[config.mk]
export PLATFORM = ihp-sg13g2
export DESIGN_NAME = spi_master
export DESIGN_NICKNAME = d
export VERILOG_FILES = /design/src/rtl/spi_pkg.sv /design/src/rtl/spi_clk_div.sv /design/src/rtl/spi_master.sv
export SDC_FILE = /design/constraint.sdc
export NUM_CORES = 1
export LEC_CHECK = 0
export ABC_CLOCK_PERIOD_IN_PS = 1500
export BUFFER_PORTS_ARGS = -buffer_cell sg13g2_buf_4
export CORE_MARGIN = 25
export CORE_UTILIZATION = 50
export DETAILED_ROUTE_END_ITERATION = 8
export PLACE_DENSITY = 0.82
export SLEW_MARGIN = 20
export SYNTH_ARGS = -nofsm -noshare
export SYNTH_HDL_FRONTEND = slang
export SYNTH_SLANG_ARGS = --single-unit
[constraint.sdc]
create_clock -name clk -period 1.5 [get_ports clk]
set_clock_uncertainty 0.15 [all_clocks]
set_input_delay 0.075 -clock clk [delete_from_list [all_inputs] [get_ports clk]]
set_output_delay 0.075 -clock clk [all_outputs]
set_load 0.01 [all_outputs]
[src/rtl/spi_pkg.sv]
// Shared definitions for the SPI master: frame width, mode constants and FSM state encoding.
package spi_pkg;

    localparam int SPI_DATA_W = 16;

    // Mode 0: CPOL is the sclk idle level, CPHA selects the sampling edge.
    localparam logic [1:0] SPI_MODE = 2'd0;
    localparam logic       SPI_CPOL = SPI_MODE[1];

    typedef enum logic [2:0] {
        IDLE,
        SETUP,
        HIGH,
        LOW,
        CS_HOLD,
        FLUSH_LO,
        FLUSH_HI,
        DONE
    } spi_state_t;

endpackage

[src/rtl/spi_clk_div.sv]
// Half-period tick generator: tick is high on the last of every CLK_DIV clk cycles.
module spi_clk_div #(
    parameter int CLK_DIV = 1
) (
    input  logic clk,
    input  logic rst,
    input  logic clear,
    output logic tick
);

    localparam int CW = (CLK_DIV > 1) ? $clog2(CLK_DIV) : 1;
    localparam logic [CW-1:0] TERM = CW'(CLK_DIV - 1);

    logic [CW-1:0] count;

    // Restarting on clear keeps every FSM state exactly CLK_DIV cycles long.
    always_ff @(posedge clk or posedge rst) begin
        if (rst) begin
            count <= '0;
        end else if (clear || tick) begin
            count <= '0;
        end else begin
            count <= count + CW'(1);
        end
    end

    assign tick = (count == TERM);

endmodule

[src/rtl/spi_master.sv]
// 16-bit SPI mode-0 master with a valid/ready start handshake, a done pulse and an
// optional sclk pulse with cs_l high after each frame so the slave can reload.
module spi_master
    import spi_pkg::*;
#(
    parameter int DATA_W      = SPI_DATA_W,
    parameter int CLK_DIV     = 1,
    parameter int FLUSH_PULSE = 1
) (
    input  logic              clk,
    input  logic              rst,
    input  logic              start_valid,
    output logic              start_ready,
    input  logic [DATA_W-1:0] tx_data,
    output logic [DATA_W-1:0] rx_data,
    output logic              done,
    output logic              busy,
    output logic              sclk,
    output logic              cs_l,
    output logic              mosi,
    input  logic              miso
);

    localparam int CNT_W    = $clog2(DATA_W + 1);
    localparam bit FLUSH_EN = (FLUSH_PULSE != 0);

    spi_state_t        state, state_next;
    logic [DATA_W-1:0] shift_tx, shift_tx_next;
    logic [DATA_W-1:0] rx_shift, rx_shift_next;
    logic [DATA_W-1:0] rx_data_next;
    logic [CNT_W-1:0]  bit_cnt, bit_cnt_next;
    logic              sclk_next, cs_l_next;
    logic              tick, div_clear;

    assign div_clear = (state_next != state);

    spi_clk_div #(.CLK_DIV(CLK_DIV)) u_clk_div (
        .clk   (clk),
        .rst   (rst),
        .clear (div_clear),
        .tick  (tick)
    );

    always_ff @(posedge clk or posedge rst) begin
        if (rst) begin
            state       <= IDLE;
            sclk        <= SPI_CPOL;
            cs_l        <= 1'b1;
            shift_tx    <= '0;
            rx_shift    <= '0;
            rx_data     <= '0;
            bit_cnt     <= '0;
            start_ready <= 1'b0;
        end else begin
            state       <= state_next;
            sclk        <= sclk_next;
            cs_l        <= cs_l_next;
            shift_tx    <= shift_tx_next;
            rx_shift    <= rx_shift_next;
            rx_data     <= rx_data_next;
            bit_cnt     <= bit_cnt_next;
            start_ready <= (state_next == IDLE);
        end
    end

    always_comb begin
        state_next    = state;
        sclk_next     = sclk;
        cs_l_next     = cs_l;
        shift_tx_next = shift_tx;
        rx_shift_next = rx_shift;
        rx_data_next  = rx_data;
        bit_cnt_next  = bit_cnt;

        case (state)
            IDLE: begin
                if (start_valid && start_ready) begin
                    shift_tx_next = tx_data;
                    cs_l_next     = 1'b0;
                    bit_cnt_next  = '0;
                    state_next    = SETUP;
                end
            end
            // miso is captured on the same clk edge that raises sclk, before the slave shifts.
            SETUP, LOW: begin
                if (tick) begin
                    sclk_next     = ~SPI_CPOL;
                    rx_shift_next = {rx_shift[DATA_W-2:0], miso};
                    bit_cnt_next  = bit_cnt + CNT_W'(1);
                    state_next    = HIGH;
                end
            end
            HIGH: begin
                if (tick) begin
                    sclk_next = SPI_CPOL;
                    if (bit_cnt == CNT_W'(DATA_W)) begin
                        state_next = CS_HOLD;
                    end else begin
                        shift_tx_next = {shift_tx[DATA_W-2:0], 1'b0};
                        state_next    = LOW;
                    end
                end
            end
            CS_HOLD: begin
                if (tick) begin
                    cs_l_next  = 1'b1;
                    state_next = FLUSH_EN ? FLUSH_LO : DONE;
                end
            end
            FLUSH_LO: begin
                if (tick) begin
                    sclk_next  = ~SPI_CPOL;
                    state_next = FLUSH_HI;
                end
            end
            FLUSH_HI: begin
                if (tick) begin
                    sclk_next  = SPI_CPOL;
                    state_next = DONE;
                end
            end
            DONE: begin
                state_next = IDLE;
            end
            default: begin
                state_next = IDLE;
            end
        endcase

        // rx_data is published on entry to DONE so it is valid while done is high.
        if (state_next == DONE) begin
            rx_data_next = rx_shift;
        end
    end

    // mosi comes straight from the shift register flop, so it only moves on sclk falls.
    assign mosi = shift_tx[DATA_W-1];
    assign done = (state == DONE);
    assign busy = (state != IDLE);

endmodule

=== After elaboration in Yosys (flattened, before gate mapping) ===
Index checks and enable logic that the tools add are counted.

* Add/subtract/negate cells: 2
* Eq/ne operators: 17
* Mux-type cells: 21
* Bitwise operators: 1
* Reduce and logical (&&, ||, !) cells: 17

{| class="wikitable"
|+ Operators with widths
! cell !! count
|-
| $mux 16 || 3
|-
| $pmux 16 s2 || 1
|-
| $mux 3 || 7
|-
| $pmux 3 s7 || 1
|-
| $eq 3x3->1 const B || 5
|-
| $ne 2x2->1 const B || 7
|-
| $mux 5 || 2
|-
| $pmux 5 s2 || 1
|-
| $reduce_and 3->1 || 3
|-
| $reduce_bool 2->1 || 4
|-
| $eq 3x2->1 const B || 2
|-
| $logic_not 3->1 || 2
|-
| $add 5x1->5 const B || 1
|-
| $eq 5x5->1 const B || 1
|-
| $mux 1 || 4
|-
| $pmux 1 s2 || 2
|-
| $reduce_and 4->1 || 1
|-
| $reduce_or 2->1 || 2
|-
| $eq 3x1->1 const B || 1
|-
| $ne 3x3->1 || 1
|-
| $reduce_bool 3->1 || 1
|-
| $reduce_or 3->1 || 1
|-
| $reduce_and 2->1 || 1
|-
| $add 1x1->1 const B || 1
|-
| other kinds (3) || 3
|}

* Register bits after elaboration: 60
* Output and inout port bits: 22
* Word-level logic and storage cells: 67

=== Longest topological paths before layout ===
Gate-level depths: netlist (run 1).

* Depth in word-level cells: 7
* Depth in mapped cells: 7
* Depth with buffers taken out: 4

=== Hierarchy ===
Synthesis (run 1) repeated with hierarchy kept, for this count alone.

* Cells, all modules: 197
* Area, all modules: 4,800.9 um^2

{| class="wikitable"
|+ Modules (own cells, without submodules)
! module !! instances !! cells each !! area an instance (um^2) !! seq. area each (um^2)
|-
| spi_master || 1 || 195 || 4,786.3 || 2,890.3
|-
| spi_clk_div || 1 || 2 || 14.5 || 0.0
|}

=== Least setup slack after synthesis (run 1) ===
Ideal clock, no wire load.

* Path kind: reg-to-reg
* Start point: register bit_cnt[0]
* End point: register shift_tx[1]
* Arrival time: 0.807 ns
* Setup slack: 0.405 ns
* Cell stages (with the launch flop): 7
* Buffers on the path: 2
* Clock period less this slack: 1.095 ns
* Cells stage by stage: dfrbpq_1 -> nor4_2 -> nand2_2 -> and2_1 -> buf_4 -> buf_8 -> a221oi_1

* Cells in the longest elaborated chain, start to end: 3

{| class="wikitable"
|+ RTL lines
! element !! line !! text
|-
| start: declaration || spi_master.sv:31 || <nowiki>logic [CNT_W-1:0] bit_cnt, bit_cnt_next;</nowiki>
|-
| start signal: assignment || spi_master.sv:61 || <nowiki>bit_cnt <= bit_cnt_next;</nowiki>
|-
| $eq 5x5->1 || spi_master.sv:96 || <nowiki>if (bit_cnt == CNT_W'(DATA_W)) begin</nowiki>
|-
| $ne 2x2->1 (no line) || n/a ||
|-
| $reduce_and 4->1 (no line) || n/a ||
|-
| end signal: assignment || spi_master.sv:58 || <nowiki>shift_tx <= shift_tx_next;</nowiki>
|-
| end: declaration || spi_master.sv:28 || <nowiki>logic [DATA_W-1:0] shift_tx, shift_tx_next;</nowiki>
|}

No other way between the ends.
A chain may end at the register's enable or synchronous reset.

=== Worst setup path in the final report (run 1) ===
* Start point: register bit_cnt[0]
* End point: register shift_tx[5]

The elaborated chain is that of the path after synthesis.

==> results of run 1 <==
## timing repair
item / in CTS / in global routing
endpoints found under the setup margin: 0 / 0
hold buffers: 19 / 0
setup buffers: 0 / 0
endpoints found under the hold margin: 24 / 0
## cells in the mapped netlist (all sizes together)
| master | instances | area [um^2] |
|---|---|---|
| nor3 | 1 | 16.3 |
| and2 | 4 | 36.3 |
| dfrbpq | 59 | 2890 |
| and3 | 2 | 25.4 |
| a21oi | 6 | 54.4 |
| nor2 | 23 | 171 |
| a221oi | 16 | 232 |
| a21o | 2 | 25.4 |
| nand3 | 2 | 18.1 |
| buf | 12 | 207 |
| nand2b | 1 | 9.07 |
| inv | 35 | 191 |
| or2 | 1 | 9.07 |
| nor2b | 1 | 12.7 |
| mux2 | 32 | 581 |
| nand2 | 8 | 61.7 |
| a22oi | 2 | 21.7 |
| nor4 | 1 | 21.8 |
| o21ai | 11 | 99.8 |
## cells in the final DEF, fill, tap and decap left out, types with 6 or more instances in the layout
cell and instances:
a21oi_1 6, a221oi_1 16, buf_1 17, buf_4 42
buf_8 17, dfrbpq_1 59, dlygate4sd3_1 19, inv_1 40
mux2_1 32, nand2_1 7, nor2_1 22, o21ai_1 11
## layer usage
metal	wire length, um	GRT usage	share of wire	up-vias
Metal5	0	0	0	-
Metal4	124	0	0.016	0
Metal1	-	-	-	968
Metal2	4640	0.152	0.60	805
Metal3	2950	0.0731	0.38	27
## power by group through the flow
stage	logic (W)	clock network [W]	registers (W)
2_1_floorplan	0.00110	0	0.00331
3_3_place_gp	0.00141	0	0.00334
3_5_place_dp	0.00146	0	0.00337
4_1_cts	0.00150	0.00127	0.00335
5_1_grt	0.00164	0.00134	0.00341
6_report	0.00148	0.00125	0.00334
## how the worst max path moves through the flow
stage / cells after the start / to / from / slack [ns]
2_1_floorplan: 1 / bit_cnt[0]$_DFFE_PP0P_ / rst / 0.03
3_3_place_gp: 5 / shift_tx[6]$_DFFE_PP0P_ / bit_cnt[0]$_DFFE_PP0P_ / 0.20
3_5_place_dp: 5 / shift_tx[7]$_DFFE_PP0P_ / bit_cnt[0]$_DFFE_PP0P_ / 0.14
4_1_cts: 5 / shift_tx[5]$_DFFE_PP0P_ / bit_cnt[0]$_DFFE_PP0P_ / 0.14
5_1_grt: 5 / shift_tx[4]$_DFFE_PP0P_ / bit_cnt[0]$_DFFE_PP0P_ / 0.01
6_report: 5 / shift_tx[5]$_DFFE_PP0P_ / bit_cnt[0]$_DFFE_PP0P_ / 0.12
## worst max-delay path: stages, from the launching register on
cell	delay [ns]
dfrbpq_1	0.25
nor4_2	0.09
a221oi_1	0.37
buf_2	0.22
nor2_1	0.05
a221oi_1	0.09
## kinds of logic after synthesis
group | Yosys count
muxes | 32
buffers and inverters | 47
AOI/OAI and AO/OA | 37
and+or+nand+nor | 44
DFF | 59
## registers in the layout (all words and copies together) (netlist names)
| register | cells |
|---|---|
| shift_tx | 16 |
| bit_cnt | 5 |
| sclk | 1 |
| state | 3 |
| start_ready | 1 |
| rx_data | 16 |
| rx_shift | 16 |
| cs_l | 1 |
## area by class of cell
| class | count | area (um^2) | share of cell area |
|---|---|---|---|
| Sequential cell | 59 | 2890 | 0.483 |
| Clock buffer | 17 | 392 | 0.0655 |
| Timing Repair Buffer | 82 | 1090 | 0.182 |
| Inverter | 35 | 191 | 0.0318 |
| Multi-Input combinational cell | 113 | 1400 | 0.233 |
| Clock inverter | 5 | 27.2 | 0.00455 |
## stage by stage
step / setup slack, ns / cell area [um^2]
after global placement: 0.200 / 5250
after CTS: 0.136 / 5980
after floorplan: 0.0323 / 4680
after detailed placement: 0.143 / 5250
final: 0.122 / 5980
after global routing: 0.0125 / 5980
==> parameters.txt, run 1 <==
Parameter                              Value

STA
  Number of endpoints with negative hold slack in the final report    0
  Minimum period implied by the final worst setup slack    1.38 ns
  Setup TNS    0 ns
  Least-Margin Pin Slew    between 0.4 and 0.5 ns
  Ratio of final minimum period to clock period    0.919
  Relative slew slack    0.829
  Worst-case hold slack    around 0.15 ns
  Pins over their fanout limit    1
  RSZ-0062 raised after global routing    false
  Final count of pins violating max slew    0
  Highest attainable clock frequency    about 730 MHz
  Number of endpoints failing setup at the final stage    0

Synth
  Post-synthesis average cell area    between 20 and 25 um^2
  Multiplexer share of the synthesized area    0.124
  Synthesized cell area    4680 um^2
  Combinational family with the most area after synthesis    multiplexers
  Complex-gate fraction of the synthesized area    0.0926
  FF+latch count, synth    approximately 60
  Synthesis warning total    1
  Post-synthesis instance total    ~220
  Xor/xnor cell area share of the yosys netlist    0
  Synthesized Nets    between 200 and 250
  Portion of the post-synthesis area used by sequential elements    0.617
  Library cells used by synthesis    23
  Fraction of the mapped netlist area in simple logic gates    0.0814

CTS
  Clk sinks    59
  Number of gates given a new drive strength after cts    0
  Root Buffer Master    buf_4
  Total CTS buffers    17
  Deepest clock path buffer count    2
  CTS tree    built
  Clock insertion delay at the later pin of the skew report    0.33 ns
  Clock input transition at the sequential cells of the worst setup and hold paths    0.03 ns
  H-tree levels    4

Cells and area
  Layout Cells excl Fill    a little over 300
  Share of the core filled with cells    0.660
  Number of nets in the finished design    between 300 and 400
  Number of fill cells in the layout    around 400
  Inserted Diodes    0
  Area growth from synthesis to final layout    27.8%
  Fraction of final layout cells sized beyond drive strength 1    0.219

Route
  Wirelength, routed    just under 8000 um
  DRC violation total after the first TritonRoute iteration    roughly 150
  Post-detailed-route wirelength per cell    approximately 25 um
  Number of iterations in the first detailed-routing pass    4
  ANT nets after route    0
  Residual DRC count    0
  Total via count after detailed routing    1800
  Via density per instance    about 5.8

GRT
  Vias in the first global route    approximately 1900
  Global route total overflow    0
  Number of antenna violations at the first check in global routing    0
  All-layer global routing usage    0.0539
  Pin count of the biggest net entering global routing    17
  Global-route wire length before repair    approximately 13000 um

Power
  Part of the power in registers    0.550
  Switching power total    0.00137 W
  Total power draw    about 0.0061 W
  Clock group share of total power    0.206
  Switching portion of total power    0.225
  Static leakage power    approximately 250 nW
  Design internal power    around 0.0047 W
  Power density over the cells    1010 nW/um^2
  Worst supply voltage drop on vdd    9.05 mV
  Combinational power share    0.244

Worst setup path
  Worst path arrival time    between 1 and 1.5 ns
  R2r worst-path depth    5
  Reg-to-reg critical path endpoint    shift_tx[5]$_DFFE_PP0P_
  Critical path fanouts, max    8
  Capturing element type of the critical path    flip-flop
  Worst endpoint required time    1.53 ns
  Reg-to-reg setup timing slack    0.12 ns
  Critical path startpoint category    flip-flop
  R2R Path Start    bit_cnt[0]$_DFFE_PP0P_
  Type of the worst setup path    flip-flop to flip-flop

Min path
  Number of stages on the worst hold path    4
  Critical hold path startpoint    tx_data[0]
  Class of the most critical hold timing path    primary input to flip-flop
  End point of the most critical hold path    shift_tx[0]$_DFFE_PP0P_

Floorplan
  Cell row count    25
  Number of top-level pins    between 40 and 50
  Die span in y    between 100 and 150 um
  Width of the die    around 150 um
  DIE AREA    21500 um^2
  Floorplan core area    about 9100 um^2
  Number of tapcells    0
  Starting Density    0.516

Flow run
  Maxcap violations    0

Placed design
  Cell total after placement    270
  Input/output buffers    41
  HPWL Detailed    approximately 5600 um
  Final weighted congestion of routability-driven global placement    slightly below 0.5

Outcome
  Status    finished, violations left
  Violated checks    max-fanout violations
Note: power is estimated with default switching activity, not from simulation.
==> inputs of run 2 (changes only) <==
--- a/config.mk
+++ b/config.mk
@@ -10,6 +10,7 @@
 export CORE_MARGIN = 25
 export CORE_UTILIZATION = 50
 export DETAILED_ROUTE_END_ITERATION = 8
+export MAX_ROUTING_LAYER = Metal4
 export PLACE_DENSITY = 0.82
 export SLEW_MARGIN = 20
 export SYNTH_ARGS = -nofsm -noshare
==> run 2 against run 1 <==
  * The flow still finishes with violations (max-fanout violations)
  * Sequential power about the same
  * Setup slack better by 0.055 ns
  * Largest power group unchanged
  * Non-clock buffer count up 4
  * Highest routed layer unchanged
  * Power up 0.66%
  * Critical path type unchanged
  * Global-route usage is 2.1 points higher
  * Critical endpoint unchanged
  * Maximum frequency increased by 4.2%
  * Cell count rose by 1.3%
  * Critical path depth unchanged
  * Hold slack worse by 0.0048 ns
  * Wire length grew 1.9%
  * Register-to-register slack improved by 0.06 ns
==> parameters.txt, run 2 (same netlist as run 1, synthesis figures left out) <==
Parameter                              Value

Outcome
  Status    finished, violations left (unchanged)
  Violated checks    max-fanout violations (unchanged)

STA
  Number of endpoints failing setup at the final stage    0 (unchanged)
  Final count of pins violating max slew    0 (unchanged)
  Minimum period implied by the final worst setup slack    1.32 ns (was 1.38 ns)
  Ratio of final minimum period to clock period    0.882 (was 0.919)
  Number of endpoints with negative hold slack in the final report    0 (unchanged)
  Least-Margin Pin Slew    0.239 ns (was 0.429 ns)
  Highest attainable clock frequency    756 MHz (was 726 MHz)
  Pins over their fanout limit    1 (unchanged)
  Setup TNS    0 ns (unchanged)
  Relative slew slack    0.905 (was 0.829)
  RSZ-0062 raised after global routing    false (unchanged)

Cells and area
  Most common library cell in the layout ignoring fill and taps    dfrbpq_1 (unchanged)
  Fraction of final layout cells sized beyond drive strength 1    0.219 (about the same)
  Inserted Diodes    0 (unchanged)
  Number of nets in the finished design    332 (was 328)
  Largest registers    rx_data x16, rx_shift x16, shift_tx x16 (unchanged)
  Area growth from synthesis to final layout    28.4% (was 27.8%)
  Commonest cells after routing, fill and taps aside    dfrbpq_1 (59), buf_4 (42), inv_1 (40), mux2_1 (32), nor2_1 (22) (unchanged)
  Layout Cells excl Fill    315 (was 311)

Route
  Post-detailed-route wirelength per cell    25.0 um (was 24.8 um)
  Residual DRC count    0 (unchanged)
  Detailed-routing wirelength on Metal2    4790 um (was 4640 um)
  ANT nets after route    0 (unchanged)
  Number of iterations in the first detailed-routing pass    4 (unchanged)
  DRC violation total after the first TritonRoute iteration    119 (was 145)
  Top routing layer used    Metal4 (unchanged)
  Wirelength, routed    7870 um (was 7720 um)
  Via density per instance    5.77 (was 5.79)
  Metal3 wire length    2930 um (was 2950 um)
  Total via count after detailed routing    1817 (was 1800)
  Metal4 routed WL    153 um (was 124 um)

Worst setup path
  Type of the worst setup path    flip-flop to flip-flop (unchanged)
  Worst path buffer plus inverter count    1 (unchanged)
  Worst path arrival time    1.36 ns (was 1.41 ns)
  Capturing element type of the critical path    flip-flop (unchanged)
  Critical path fanouts, max    8 (unchanged)
  Max incr delay on CP    0.23 ns (was 0.37 ns)
  Critical path's slowest cell    dfrbpq_1 (was a221oi_1)
  Worst endpoint required time    1.54 ns (was 1.53 ns)
  Critical path startpoint category    flip-flop (unchanged)
  Category of cells accounting for the largest share of critical-path delay    simple AND/OR/NAND/NOR gates (was compound AO/OA/AOI/OAI gates)
  Critical-path cell list    nor4_2 -> nand2_2 -> and2_1 -> buf_1 -> a221oi_1 (was nor4_2 -> a221oi_1 -> buf_2 -> nor2_1 -> a221oi_1)

Floorplan
  Starting Density    0.516 (unchanged)
  Cell row count    25 (unchanged)
  Number of tapcells    0 (unchanged)
  DIE AREA    21500 um^2 (unchanged)
  Width of the die    147 um (unchanged)
  Floorplan core area    9070 um^2 (unchanged)
  Die span in y    147 um (unchanged)
  Number of top-level pins    42 (unchanged)

CTS
  H-tree levels    4 (unchanged)
  Total CTS buffers    17 (unchanged)
  CTS tree    built (unchanged)
  Clock insertion delay at the later pin of the skew report    0.33 ns (about the same)
  Deepest clock path buffer count    2 (unchanged)
  Root Buffer Master    buf_4 (unchanged)
  Number of gates given a new drive strength after cts    0 (unchanged)
  Clk sinks    59 (unchanged)
  Clock input transition at the sequential cells of the worst setup and hold paths    0.03 ns (about the same)

Power
  Total power draw    0.00610 W (was 0.00606 W)
  Power density over the cells    1010 nW/um^2 (about the same)
  Worst supply voltage drop on vdd    9.06 mV (was 9.05 mV)
  Static leakage power    250 nW (was 251 nW)

GRT
  Global-route wire length before repair    12600 um (was 12500 um)
  Global route total overflow    0 (unchanged)
  Number of antenna violations at the first check in global routing    0 (unchanged)
  All-layer global routing usage    0.0753 (was 0.0539)
  Vias in the first global route    1931 (was 1919)
  Pin count of the biggest net entering global routing    17 (unchanged)

Flow run
  Maxcap violations    0 (unchanged)

Placed design
  Cell total after placement    270 (unchanged)
  Input/output buffers    41 (unchanged)
  HPWL Detailed    5580 um (unchanged)
  Final weighted congestion of routability-driven global placement    0.602 (was 0.488)

Min path
  Class of the most critical hold timing path    primary input to flip-flop (unchanged)
run 2: cell count changes in the layout (fill, tap and decap cells not counted):
cell and delta:
buf_1 +3, buf_2 +1
run 2: layout make-up:
cell class | count | area [um^2]
Sequential cell | 59 | 2890
Timing Repair Buffer | 86 | 1120
Clock buffer | 17 | 392
Multi-Input combinational cell | 113 | 1400
Inverter | 35 | 191
Clock inverter | 5 | 27.2
Fill cell | 385 | 3060
run 2: timing repair:
action,in CTS,in global routing
endpoints found under the setup margin,0,2
hold endpoints to repair,24,0
setup buffers,0,4
hold buffers,19,0
run 2: through the flow:
stage / setup WS (ns) / utilization / hold WS (ns) / cell area [um^2]
after floorplan: 0.0323 / - / 0.0206 / 4680
after global placement: 0.200 / 0.579 / 0.104 / 5250
after detailed placement: 0.143 / 0.579 / 0.103 / 5250
after CTS: 0.136 / 0.660 / 0.139 / 5980
after global routing: 0.0585 / 0.663 / 0.128 / 6010
final: 0.177 / 0.663 / 0.142 / 6010
run 2: tightest hold or removal path: stages:
cell and delay (ns):
dlygate4sd3_1 0.36, buf_4 0.08, nand2_1 0.04, o21ai_1 0.04
run 2: path summary, 6_finish.rpt:
check	start	endpoint	slack (ns)	cells past startpoint
max reg2reg	bit_cnt[0]$_DFFE_PP0P_	shift_tx[5]$_DFFE_PP0P_	0.18	5
max	bit_cnt[0]$_DFFE_PP0P_	shift_tx[5]$_DFFE_PP0P_	0.18	5
max in group asynchronous	rst	rx_shift[12]$_DFFE_PP0P_	0.47	5
min	tx_data[0]	shift_tx[0]$_DFFE_PP0P_	0.14	4
min reg2reg	shift_tx[13]$_DFFE_PP0P_	shift_tx[14]$_DFFE_PP0P_	0.15	2
min in group asynchronous	rst	shift_tx[0]$_DFFE_PP0P_	0.34	3
run 2: power by group:
part / switching (W) / total [W] / internal [W]
Sequential: 0.000283 / 0.00334 / 0.00306
Combinational: 0.000659 / 0.00151 / 0.000853
Clock: 0.000440 / 0.00125 / 0.000812
run 2: routing by layer:
layer / global-route usage / vias to the layer above
Metal3: 0.0712 / 33
Metal2: 0.156 / 806
Metal1: - / 978
Metal5: - / -
Metal4: 0 / 0
==> inputs of run 3 (changes only) <==
--- a/config.mk
+++ b/config.mk
@@ -7,12 +7,15 @@
 export LEC_CHECK = 0
 export ABC_CLOCK_PERIOD_IN_PS = 1500
 export BUFFER_PORTS_ARGS = -buffer_cell sg13g2_buf_4
+export CELL_PAD_IN_SITES_DETAIL_PLACEMENT = 1
+export CELL_PAD_IN_SITES_GLOBAL_PLACEMENT = 2
 export CORE_MARGIN = 25
-export CORE_UTILIZATION = 50
+export CORE_UTILIZATION = 37
 export DETAILED_ROUTE_END_ITERATION = 8
 export MAX_ROUTING_LAYER = Metal4
 export PLACE_DENSITY = 0.82
 export SLEW_MARGIN = 20
 export SYNTH_ARGS = -nofsm -noshare
 export SYNTH_HDL_FRONTEND = slang
+export SYNTH_HIERARCHICAL = 1
 export SYNTH_SLANG_ARGS = --single-unit
==> run 3 against run 2 <==
  * The flow still finishes with violations (max-fanout violations)
  * Sequential share of layout area shrank 0.84 points
  * Utilization is 17 points lower
  * Largest cell class unchanged
  * Setup slack worse by 0.038 ns
  * Sequential power shrank 8.1%
  * First-iteration DRC count down 39%
  * Clock power about the same
  * Clock-buffer cell count did not move
  * Critical path type unchanged
  * Synthesized area rose by 2.2%
  * Die area up 24%
==> parameters.txt, run 3 <==
Parameter                              Value

Worst setup path
  Worst path arrival time    1.42 ns (was 1.36 ns)
  Reg-to-reg setup timing slack    0.14 ns (was 0.18 ns)
  Type of the worst setup path    flip-flop to flip-flop (unchanged)
  Reg-to-reg critical path endpoint    shift_tx[7]$_DFFE_PP0P_ (was shift_tx[5]$_DFFE_PP0P_)
  Critical path startpoint category    flip-flop (unchanged)
  R2r worst-path depth    5 (unchanged)
  Max incr delay on CP    0.24 ns (was 0.23 ns)
  Critical path fanouts, max    8 (unchanged)
  Worst endpoint required time    1.55 ns (was 1.54 ns)
  Critical-path cell list    nor4_2 -> nand2_2 -> a21oi_2 -> buf_1 -> mux2_1 (was nor4_2 -> nand2_2 -> and2_1 -> buf_1 -> a221oi_1)
  Capturing element type of the critical path    flip-flop (unchanged)
  Critical path's slowest cell    buf_1 (was dfrbpq_1)
  R2R Path Start    bit_cnt[0]$_DFFE_PP0P_ (unchanged)

STA
  RSZ-0062 raised after global routing    false (unchanged)
  Ratio of final minimum period to clock period    0.907 (was 0.882)
  Number of endpoints failing setup at the final stage    0 (unchanged)
  Minimum period implied by the final worst setup slack    1.36 ns (was 1.32 ns)
  Least-Margin Pin Slew    0.245 ns (was 0.239 ns)
  Worst-case hold slack    0.148 ns (was 0.142 ns)
  Relative slew slack    0.902 (was 0.905)
  Highest attainable clock frequency    735 MHz (was 756 MHz)
  Pins over their fanout limit    1 (unchanged)
  Worst setup margin    0.139 ns (was 0.177 ns)
  Setup TNS    0 ns (unchanged)
  Final count of pins violating max slew    0 (unchanged)
  Number of endpoints with negative hold slack in the final report    0 (unchanged)

Synth
  Synthesis warning total    4 (was 1)
  Post-synthesis average cell area    24.5 um^2 (was 21.4 um^2)
  Synthesized cell area    4780 um^2 (was 4680 um^2)
  Synthesized Nets    215 (was 239)
  Post-synthesis instance total    195 (was 219)

Power
  Switching portion of total power    0.202 (was 0.226)
  Power density over the cells    901 nW/um^2 (was 1010 nW/um^2)
  Design internal power    0.00440 W (was 0.00472 W)
  Switching power total    0.00112 W (was 0.00138 W)
  Clock group share of total power    0.228 (was 0.205)
  Static leakage power    419 nW (was 250 nW)
  Combinational power share    0.214 (was 0.248)
  Part of the power in registers    0.557 (was 0.547)
  Worst supply voltage drop on vdd    8.14 mV (was 9.06 mV)

CTS
  Total CTS buffers    17 (unchanged)
  CTS tree    built (unchanged)
  Clock input transition at the sequential cells of the worst setup and hold paths    0.03 ns (about the same)
  Root Buffer Master    buf_4 (unchanged)
  Clk sinks    59 (unchanged)
  Setup repair bufs after CTS    0 (unchanged)
  Number of gates given a new drive strength after cts    0 (unchanged)
  Deepest clock path buffer count    2 (unchanged)
  H-tree levels    4 (unchanged)
  Clock insertion delay at the later pin of the skew report    0.33 ns (about the same)

Floorplan
  Starting Density    0.387 (was 0.516)
  DIE AREA    26800 um^2 (was 21500 um^2)
  Number of top-level pins    42 (unchanged)
  Die span in y    164 um (was 147 um)
  Width of the die    164 um (was 147 um)
  Number of tapcells    0 (unchanged)
  Cell row count    29 (was 25)
  Floorplan core area    12400 um^2 (was 9070 um^2)

Cells and area
  Fraction of final layout cells sized beyond drive strength 1    0.237 (was 0.219)
  Most common library cell in the layout ignoring fill and taps    mux2_1 (was dfrbpq_1)
  Area growth from synthesis to final layout    27.9% (was 28.4%)
  Number of nets in the finished design    308 (was 332)
  Commonest cells after routing, fill and taps aside    mux2_1 (61), dfrbpq_1 (59), buf_4 (42), buf_1 (23), dlygate4sd3_1 (19) (was dfrbpq_1 (59), buf_4 (42), inv_1 (40), mux2_1 (32), nor2_1 (22))
  Largest registers    rx_data x16, rx_shift x16, shift_tx x16 (unchanged)
  Inserted Diodes    0 (unchanged)

Route
  Metal3 wire length    3530 um (was 2930 um)
  ANT nets after route    0 (unchanged)
  Number of iterations in the first detailed-routing pass    4 (unchanged)
  Wirelength, routed    8090 um (was 7870 um)
  Total via count after detailed routing    1637 (was 1817)
  Metal4 routed WL    24 um (was 153 um)
  Residual DRC count    0 (unchanged)
  Via density per instance    5.63 (was 5.77)
  Detailed-routing wirelength on Metal2    4530 um (was 4790 um)
  Post-detailed-route wirelength per cell    27.8 um (was 25.0 um)
  DRC violation total after the first TritonRoute iteration    73 (was 119)

GRT
  Vias in the first global route    1936 (was 1931)
  Global route total overflow    0 (unchanged)
  Number of antenna violations at the first check in global routing    0 (unchanged)
  Pin count of the biggest net entering global routing    17 (unchanged)
  Global-route wire length before repair    12900 um (was 12600 um)
  All-layer global routing usage    0.0623 (was 0.0753)

Min path
  End point of the most critical hold path    shift_tx[0]$_DFFE_PP0P_ (unchanged)
  Critical hold path startpoint    shift_tx[0]$_DFFE_PP0P_ (was tx_data[0])
  Class of the most critical hold timing path    flip-flop to flip-flop (was primary input to flip-flop)
  Number of stages on the worst hold path    2 (was 4)

Outcome
  Status    finished, violations left (unchanged)
  Violated checks    max-fanout violations (unchanged)

Placed design
  HPWL Detailed    6010 um (was 5580 um)
  Setup slack at placement    0.115 ns (was 0.143 ns)
  Final weighted congestion of routability-driven global placement    0.613 (was 0.602)
  Input/output buffers    41 (unchanged)

Flow run
  Maxcap violations    0 (unchanged)
==> run 3: worst max path at each step <==
stage / cells after the start / end / slack (ns) / start
2_1_floorplan: 1 / bit_cnt[0]$_DFFE_PP0P_ / 0.03 / rst
5_1_grt: 5 / shift_tx[7]$_DFFE_PP0P_ / 0.04 / bit_cnt[0]$_DFFE_PP0P_
3_3_place_gp: 5 / shift_tx[8]$_DFFE_PP0P_ / 0.20 / bit_cnt[0]$_DFFE_PP0P_
6_report: 5 / shift_tx[7]$_DFFE_PP0P_ / 0.14 / bit_cnt[0]$_DFFE_PP0P_
3_5_place_dp: 5 / shift_tx[7]$_DFFE_PP0P_ / 0.11 / bit_cnt[0]$_DFFE_PP0P_
4_1_cts: 5 / shift_tx[7]$_DFFE_PP0P_ / 0.11 / bit_cnt[0]$_DFFE_PP0P_
==> run 3: metal layers <==
layer / vias to the layer above / share of wire / track usage
Metal1: 913 / - / -
Metal2: 718 / 0.56 / 0.112
Metal5: - / 0 / -
Metal4: 0 / 0.0030 / 0
Metal3: 6 / 0.44 / 0.0723
==> run 3: cell type report <==
class                   instances  area (um^2)
multi-input cells             115         1650
inverters                       8         43.5
clock buffers                  17          392
flip-flops and latches         59         2890
fillers                       747         6240
repair buffers                 86         1110
clock inverters                 5         27.2
tie cells                       1         7.26
==> run 3: worst max-delay path, delay by kind of cell, from the launching register on <==
family,cells,cell delay [ns]
AO/OA/AOI/OAI,1,0.10
buffers and inverters,1,0.24
flip-flops,1,0.23
multiplexers,1,0.23
AND/OR/NAND/NOR,2,0.29
==> run 3: through the flow <==
step | utilization | total power (W) | instances | instance area, um^2
6_report | 0.495 | 0.00552 | 291 | 6120
4_1_cts | 0.495 | 0.00558 | 291 | 6120
3_5_place_dp | 0.436 | 0.00427 | 250 | 5390
2_1_floorplan | - | 0.00397 | 195 | 4780
5_1_grt | 0.495 | 0.00580 | 291 | 6120
3_3_place_gp | 0.436 | 0.00423 | 250 | 5390
==> run 3: what timing repair did <==
action                                  in CTS  in global routing
endpoints found under the setup margin       0                  0
hold buffers                                19                  0
hold endpoints to repair                    22                  0
==> run 3: power by group through the flow <==
stage	clock [W]	sequential (W)	combinational [W]
CTS	0.00129	0.00309	0.00120
global placement	0	0.00309	0.00114
global route	0.00136	0.00313	0.00130
floorplan	0	0.00304	0.000935
detailed placement	0	0.00311	0.00117
finish	0.00126	0.00307	0.00118
